--- config.mk ---
export PLATFORM = asap7
export DESIGN_NAME = writeback_arbiter
export DESIGN_NICKNAME = d
export VERILOG_FILES = /design/src/rtl/writeback_arbiter.sv
export SDC_FILE = /design/constraint.sdc
export NUM_CORES = 1
export LEC_CHECK = 0
export BUFFER_PORTS_ARGS = -buffer_cell BUFx2_ASAP7_75t_R
export CAP_MARGIN = 25
export CELL_PAD_IN_SITES_DETAIL_PLACEMENT = 0
export CELL_PAD_IN_SITES_GLOBAL_PLACEMENT = 1
export CORE_MARGIN = 3
export CORE_UTILIZATION = 51
export CORNER = WC
export DETAILED_ROUTE_END_ITERATION = 10
export PLACE_DENSITY_LB_ADDON = 0.1
export SYNTH_ARGS = -nofsm -noshare
export SYNTH_HDL_FRONTEND = slang
export SYNTH_SLANG_ARGS = --single-unit
--- constraint.sdc ---
# times in ps, capacitances in fF
create_clock -name clock -period 1064 [get_ports clock]
set_input_delay 53.2 -clock clock [delete_from_list [all_inputs] [get_ports clock]]
set_output_delay 53.2 -clock clock [all_outputs]
set_load 1 [all_outputs]
--- src/rtl/writeback_arbiter.sv ---
// Merges single-cycle ALU results and FIFO-buffered memory results onto one register-file
// write port, with a per-register pending scoreboard. Optional forwarding: WB_BYPASS_EN.
module writeback_arbiter #(
  parameter int FIFO_DEPTH = 4
) (
  input  logic                        clock,
  input  logic                        reset,
  input  logic                        issue_valid,
  input  logic [4:0]                  issue_reg,
  input  logic                        alu_valid,
  input  logic [4:0]                  alu_reg,
  input  logic [31:0]                 alu_data,
  input  logic                        mem_valid,
  output logic                        mem_ready,
  input  logic [4:0]                  mem_reg,
  input  logic [31:0]                 mem_data,
  output logic                        reg_write,
  output logic [4:0]                  reg_to_write,
  output logic [31:0]                 write_data,
  input  logic [4:0]                  query_reg_1,
  input  logic [4:0]                  query_reg_2,
  output logic                        busy_1,
  output logic                        busy_2,
`ifdef WB_BYPASS_EN
  output logic                        fwd_1,
  output logic                        fwd_2,
`endif
  output logic [$clog2(FIFO_DEPTH):0] fifo_count
);

  localparam int DATA_W = 32;
  localparam int REG_W  = 5;
  localparam int PTR_W  = $clog2(FIFO_DEPTH);
  localparam int CNT_W  = PTR_W + 1;
  localparam logic [CNT_W-1:0] FULL_CNT = CNT_W'(FIFO_DEPTH);

  logic [REG_W-1:0]  fifo_reg  [FIFO_DEPTH];
  logic [DATA_W-1:0] fifo_data [FIFO_DEPTH];
  logic [PTR_W-1:0]  wr_ptr;
  logic [PTR_W-1:0]  rd_ptr;
  logic [CNT_W-1:0]  count;
  logic              empty;
  logic              push;
  logic              pop;

  logic              sel_vld_p0;
  logic [REG_W-1:0]  sel_reg_p0;
  logic [DATA_W-1:0] sel_data_p0;

  logic [31:0]       pending;
  logic [31:0]       set_mask;
  logic [31:0]       clr_mask;

  // Full blocks a push even when the head pops in the same cycle.
  assign empty      = (count == '0);
  assign mem_ready  = (count != FULL_CNT);
  assign push       = mem_valid && mem_ready;
  assign pop        = !alu_valid && !empty;
  assign fifo_count = count;

  always_ff @(posedge clock) begin
    if (push) begin
      fifo_reg[wr_ptr]  <= mem_reg;
      fifo_data[wr_ptr] <= mem_data;
    end
  end

  always_ff @(posedge clock or posedge reset) begin
    if (reset) begin
      wr_ptr <= '0;
      rd_ptr <= '0;
      count  <= '0;
    end else begin
      if (push) wr_ptr <= wr_ptr + 1'b1;
      if (pop)  rd_ptr <= rd_ptr + 1'b1;
      case ({push, pop})
        2'b10:   count <= count + 1'b1;
        2'b01:   count <= count - 1'b1;
        default: count <= count;
      endcase
    end
  end

  // Stage p0: fixed-priority selection, ALU over FIFO head
  always_comb begin
    sel_vld_p0  = 1'b0;
    sel_reg_p0  = '0;
    sel_data_p0 = '0;
    if (alu_valid) begin
      sel_vld_p0  = 1'b1;
      sel_reg_p0  = alu_reg;
      sel_data_p0 = alu_data;
    end else if (!empty) begin
      sel_vld_p0  = 1'b1;
      sel_reg_p0  = fifo_reg[rd_ptr];
      sel_data_p0 = fifo_data[rd_ptr];
    end
  end

  // Stage p1: registered write port; register 0 is consumed without a strobe
  always_ff @(posedge clock or posedge reset) begin
    if (reset) begin
      reg_write    <= 1'b0;
      reg_to_write <= '0;
      write_data   <= '0;
    end else begin
      reg_write <= sel_vld_p0 && (sel_reg_p0 != '0);
      if (sel_vld_p0) begin
        reg_to_write <= sel_reg_p0;
        write_data   <= sel_data_p0;
      end
    end
  end

  // Bit 0 never gets set, so a query of register 0 always reads idle.
  assign set_mask = (issue_valid && issue_reg != '0) ? (32'd1 << issue_reg) : '0;
  assign clr_mask = reg_write ? (32'd1 << reg_to_write) : '0;

  always_ff @(posedge clock or posedge reset) begin
    if (reset) begin
      pending <= '0;
    end else begin
      pending <= (pending & ~clr_mask) | set_mask;
    end
  end

`ifdef WB_BYPASS_EN
  assign fwd_1  = reg_write && (reg_to_write == query_reg_1) && (query_reg_1 != '0);
  assign fwd_2  = reg_write && (reg_to_write == query_reg_2) && (query_reg_2 != '0);
  assign busy_1 = pending[query_reg_1] && !fwd_1;
  assign busy_2 = pending[query_reg_2] && !fwd_2;
`else
  assign busy_1 = pending[query_reg_1];
  assign busy_2 = pending[query_reg_2];
`endif

endmodule

* Word-level counts from Yosys, hierarchy flattened
Memories as Yosys holds them, arrays and structs flattened.
Cells that the tools add are included.
** Word-level totals
- Memories kept :: 2
- Memory bits (writable) :: 148
- Input bits :: 94
- Register bits after elaboration :: 77
** Memories
- fifo_data :: words 4, width 32, read ports 1, clocked after memory_dff 0, write ports 1, line 38 : logic [DATA_W-1:0] fifo_data [FIFO_DEPTH];
- fifo_reg :: words 4, width 5, read ports 1, clocked after memory_dff 0, write ports 1, line 37 : logic [REG_W-1:0] fifo_reg [FIFO_DEPTH];
** Operators by class
- $lt $le $gt $ge :: 2
- Shift-type cells :: 2
- Bitwise operators :: 3
- Mux-type cells :: 15
- Reduce and logical (&&, ||, !) cells :: 10
- $add $sub $neg :: 4
- Equality and inequality tests :: 3
** Operator list (number)
- 32-bit 2-to-1 mux :: 4
- 1-bit by 5-bit left shift with 32-bit output, first input constant :: 2
- 32-bit AND :: 1
- 32-bit NOT :: 1
- 32-bit OR :: 1
- 5-bit by 6-bit < comparator with 1-bit output, second input constant :: 2
- 1-bit binary-select mux with 5-bit select :: 2
- 5-bit 2-to-1 mux :: 2
- 5-bit nonzero test :: 2
- 1-bit 2-to-1 mux :: 6
- 3-bit case mux with 2 select lines :: 1
- 2-bit by 1-bit adder with 2-bit output, second input constant :: 2
- 1-bit logical AND :: 4
- 3-bit by 1-bit adder with 3-bit output, second input constant :: 1
- 3-bit zero test :: 1
- 3-bit != test, second input constant :: 1
- 3-bit by 1-bit subtractor with 3-bit output, second input constant :: 1
- 2-bit by 1-bit equality test with 1-bit output, second input constant :: 1
- 2-bit equality test, second input constant :: 1
- 1-bit zero test :: 2
- 2-bit nonzero test :: 1

* Logic depth before layout (Yosys ltp)
- Word-level depth :: 5
- Gate-level depth with buffers :: 7
- Mapped depth without buffers :: 5

* Worst setup path before layout
Ideal clock, no wire load.
- Path kind :: flip-flop to flip-flop
- Start point :: register count[0] (netlist: fifo_count[0])
- End point :: memory fifo_data[0][10]
- Buffers on the path :: 2
- Setup slack :: 661.2 ps
- Cell stages (with the launch flop) :: 7
- Period minus slack after synthesis :: 402.8 ps
- Arrival :: 373.9 ps
- Data required time :: 1035.1 ps
- Cell sequence :: DFFASRHQNx1 NAND2x1 OA21x2 AND3x1 BUFx3 BUFx2 AO21x1
** On the way
- Longest elaborated chain between the ends :: 4
** Ends and longest elaborated chain
- start: declaration :: line 41 : logic [CNT_W-1:0] count;
- start signal: assignment :: line 77 : 2'b10: count <= count + 1'b1;
- start signal: assignment :: line 78 : 2'b01: count <= count - 1'b1;
- start signal: assignment :: line 79 : default: count <= count;
- 3-bit != test :: line 56 : assign mem_ready = (count != FULL_CNT);
- 1-bit logical AND :: line 57 : assign push = mem_valid && mem_ready;
- 1-bit 2-to-1 mux :: line 62 : if (push) begin
- 1-bit 2-to-1 mux (implied by the code) :: line 64 : fifo_data[wr_ptr] <= mem_data;
- end: declaration :: line 38
Every way passes these cells.

* Worst setup path after layout
- Start point :: register rd_ptr[1]
- End point :: register reg_write
** On the way
- Longest elaborated chain between the ends :: 5
** Ends and longest elaborated chain
- start: declaration :: line 40 : logic [PTR_W-1:0] rd_ptr;
- start signal: assignment :: line 75 : if (pop) rd_ptr <= rd_ptr + 1'b1;
- memory 4 x 5 bit
- 5-bit 2-to-1 mux :: line 93 : end else if (!empty) begin
- 5-bit 2-to-1 mux :: line 89 : if (alu_valid) begin
- 5-bit nonzero test :: line 107 : reg_write <= sel_vld_p0 && (sel_reg_p0 != '0);
- 1-bit logical AND :: line 107
- end signal: assignment :: line 107
- end: declaration :: line 17 : output logic reg_write,
Every way passes these cells.
A chain may end at the register's enable or synchronous reset.

==> impl_metrics.csv <==
group,metric,value,unit
timing,postLayoutSetupSlackWorst,415,ps
floorplan,fp.coreArea,302,sq um
timing,period_share,61.0,%
floorplan,io_pins,138,
yosys,seq_area_frac_synth,46.1,%
route,drc,0,
timing,fmax,1.54,GHz
cts,cts-htree-levels,1,
grt,overflow,0,
yosys,synth_cell_type_count,29,
route,wl,3710,microns
power_and_ir_drop,ir_drop,2.64,mV
route,dr.pass1.iters,4,
cts,root_buffer,"BUFx4",
placed_design,placed_area,168,sq um
grt,grt_pass1_wl,5730,microns
yosys,synth.cell_area,157,sq um
cts,cts.sinks,225,
placed_design,dp_hpwl,2390,microns
route,m2Wirelength,1410,microns
timing,rsz0062_at_grt,"false",
placed_design,port_buffers,137,
timing,max_slew_margin,15.0,%
placed_design,place_congestion,0.574,
final_layout,reg_top3,"fifo_data x128, pending x32, write_data x32",
cts,cts_buffers,29,
worst_setup_path,worst-path-max-fanout,38,
cts,cts_resized,0,
route,antenna_left,0,
timing,min_period,649,ps
route,dr_wl_m4,354,microns
yosys,ys_seq_elements,225,
route,drt_iter0_drc,249,
cts,cts_tree,"built",
final_layout,syn_to_final_growth,25.1,%
yosys,ys_warn_count,1,
final_layout,top_register,"fifo_data",
grt,grt_pass1_vias,11100,
route,m3_length,1760,microns
timing,setup-tns-final,0,ps
yosys,avgSynthCellArea,0.135,sq um
worst_setup_path,cp-end-kind,"register",
cts,worstSkewPairLatency,149,ps
cts,clockBufferDepth,3,
worst_setup_path,cp.required,1197,ps
final_layout,layout-drive-gt1-share,39.8,%
route,vias,12000,
placed_design,place_ws,420,ps
cts,clk_pin_slew_worst_paths,24,ps
status,outcome,"complete, no violations",
route,wire_per_inst,2.10,microns
timing,slew_viol_final,0,
final_layout,largest_register_ffs,128,
yosys,synthesis.instances,1160,
grt,grt_max_degree,118,
final_layout,fill_cells,1703,
flow_run,cap_violations,0,
route,vias_per_cell,6.76,
floorplan,dieHeight,23.5,microns
timing,worstMarginPinSlew,272,ps
worst_setup_path,start_kind,"register",
final_layout,nets,1714,
power_and_ir_drop,powerDensity,5720,nW/um^2
worst_hold_path,hold_path_class,"primary input to register",
cts,cts_setup_buffers,0,
floorplan,placementRows,64,
floorplan,die_w,23.5,microns
cts,holdBufCountCts,276,
grt,grt_use_total,7.83,%
worst_setup_path,critPathKind,"register to register",
final_layout,fin_area,196,sq um
worst_setup_path,cp.arrival,782,ps
timing,setup_viol,0,
final_layout,n_antenna_cell,0,
power_and_ir_drop,p_leak,2.00,uW
floorplan,die_area,554,sq um
timing,skew,14.7,ps
timing,hold_viol,0,
floorplan,initial_utilization,51.9,%
## cells by family after synthesis
family	after synthesis	synth area share [%]
buffers and inverters	197	7.71
AOI/OAI and AO/OA	402	27.0
other	1	0.0279
DFF	225	46.1
and+or+nand+nor	328	18.4
xor gates and xnor gates	7	0.716
## cells in the mapped netlist (all sizes together)
master	number	area share, %
AND2	12	0.67
AND3	17	0.96
OR4	2	0.13
AO33	2	0.19
INV	119	3.3
BUF	78	4.4
NOR3	1	0.10
AO21	220	12
NAND2	74	4.1
OR2	33	1.8
OAI21	54	4.0
AO221	2	0.19
AND4	4	0.26
XNOR2	7	0.72
OA211	75	5.6
AOI21	10	0.74
OA21	7	0.46
DFFASRHQN	77	19
NOR2	156	8.7
TIEHI	1	0.028
OR3	29	1.6
AOI221	1	0.13
DFFHQN	148	28
AO222	31	3.5
## power breakdown
| part | switching, uW | total (uW) | internal [uW] |
|---|---|---|---|
| combinational | 228 | 507 | 278 |
| clock | 69.6 | 170 | 100 |
| sequential | 72.6 | 446 | 373 |
| total | 370 | 1120 | 751 |
## stage by stage
stage / hold WS, ps / utilization, % / cells / power (uW)
6_report: 8.24 / 64.9 / 1771 / 1120
5_1_grt: 1.72 / 64.9 / 1771 / 1170
4_1_cts: 0.000597 / 64.7 / 1763 / 1120
3_5_place_dp: 86.0 / 55.6 / 1433 / 910
3_3_place_gp: 86.9 / 55.6 / 1433 / 907
2_1_floorplan: 65.7 / - / 1236 / 849
## critical path, stage by stage (launching register included)
cell,delay (ps)
DFFASRHQNx1,81
BUFx2,127
INVx2,149
OA211x2,111
OA21x2,40
OR4x1,58
OR4x1,59
## final cells by class
class	count	area (sq um)	share of cell area, %
clock buffers	51	7.39	3.77
clock inverters	3	0.160	0.0817
inverters	119	5.28	2.69
multi-input cells	737	72.4	36.9
flip-flops and latches	225	72.3	36.9
well taps	128	3.73	1.90
tie cells	77	3.37	1.72
repair buffers	431	31.6	16.1
## worst paths after layout
path / from / to / slack, ps / depth (start not counted)
max: rd_ptr[1]$_DFFE_PP0P_ / reg_write$_DFF_PP0_ / 415 / 6
min: issue_reg[0] / pending[20]$_DFF_PP0_ / 8 / 4
max reg2reg: rd_ptr[1]$_DFFE_PP0P_ / reg_write$_DFF_PP0_ / 415 / 6
min reg2reg: pending[0]$_DFF_PP0_ / pending[0]$_DFF_PP0_ / 86 / 1
max in group asynchronous: reset / pending[5]$_DFF_PP0_ / 892 / 7
min in group asynchronous: reset / write_data[21]$_DFFE_PP0P_ / 23 / 6
## routing by layer
layer / vias to the layer above / track usage [%] / part of all wire (%)
M4: 128 / 2.49 / 9.5
M5: 0 / 2.51 / 4.8
M1: 4787 / - / -
M2: 6511 / 17.2 / 38
M7: - / 0 / 0
M6: 0 / 0 / 0
M3: 549 / 15.8 / 47
## cells in the final DEF, fill, tap and decap left out
| master | count |
|---|---|
| XNOR2x2 | 7 |
| INVx3 | 3 |
| TIEHIx1 | 77 |
| BUFx4 | 5 |
| NAND2x1 | 74 |
| AO221x1 | 2 |
| OA211x2 | 75 |
| DFFHQNx1 | 148 |
| AOI221x1 | 1 |
| OR2x2 | 33 |
| AO222x2 | 31 |
| AND4x1 | 4 |
| INVx2 | 1 |
| OA21x2 | 7 |
| BUFx3 | 4 |
| AND2x2 | 12 |
| OR4x1 | 2 |
| AO21x1 | 220 |
| DFFASRHQNx1 | 77 |
| INVx1 | 118 |
| BUFx4f | 7 |
| AND3x1 | 16 |
| NOR3x1 | 1 |
| OR3x1 | 29 |
| AO33x2 | 2 |
| AND3x2 | 1 |
| BUFx5 | 1 |
| OAI21x1 | 54 |
| BUFx2 | 435 |
| BUFx6f | 1 |
| BUFx8 | 28 |
| BUFx24 | 1 |
| AOI21x1 | 10 |
| NOR2x1 | 156 |
(Power assumes the default switching activity.)
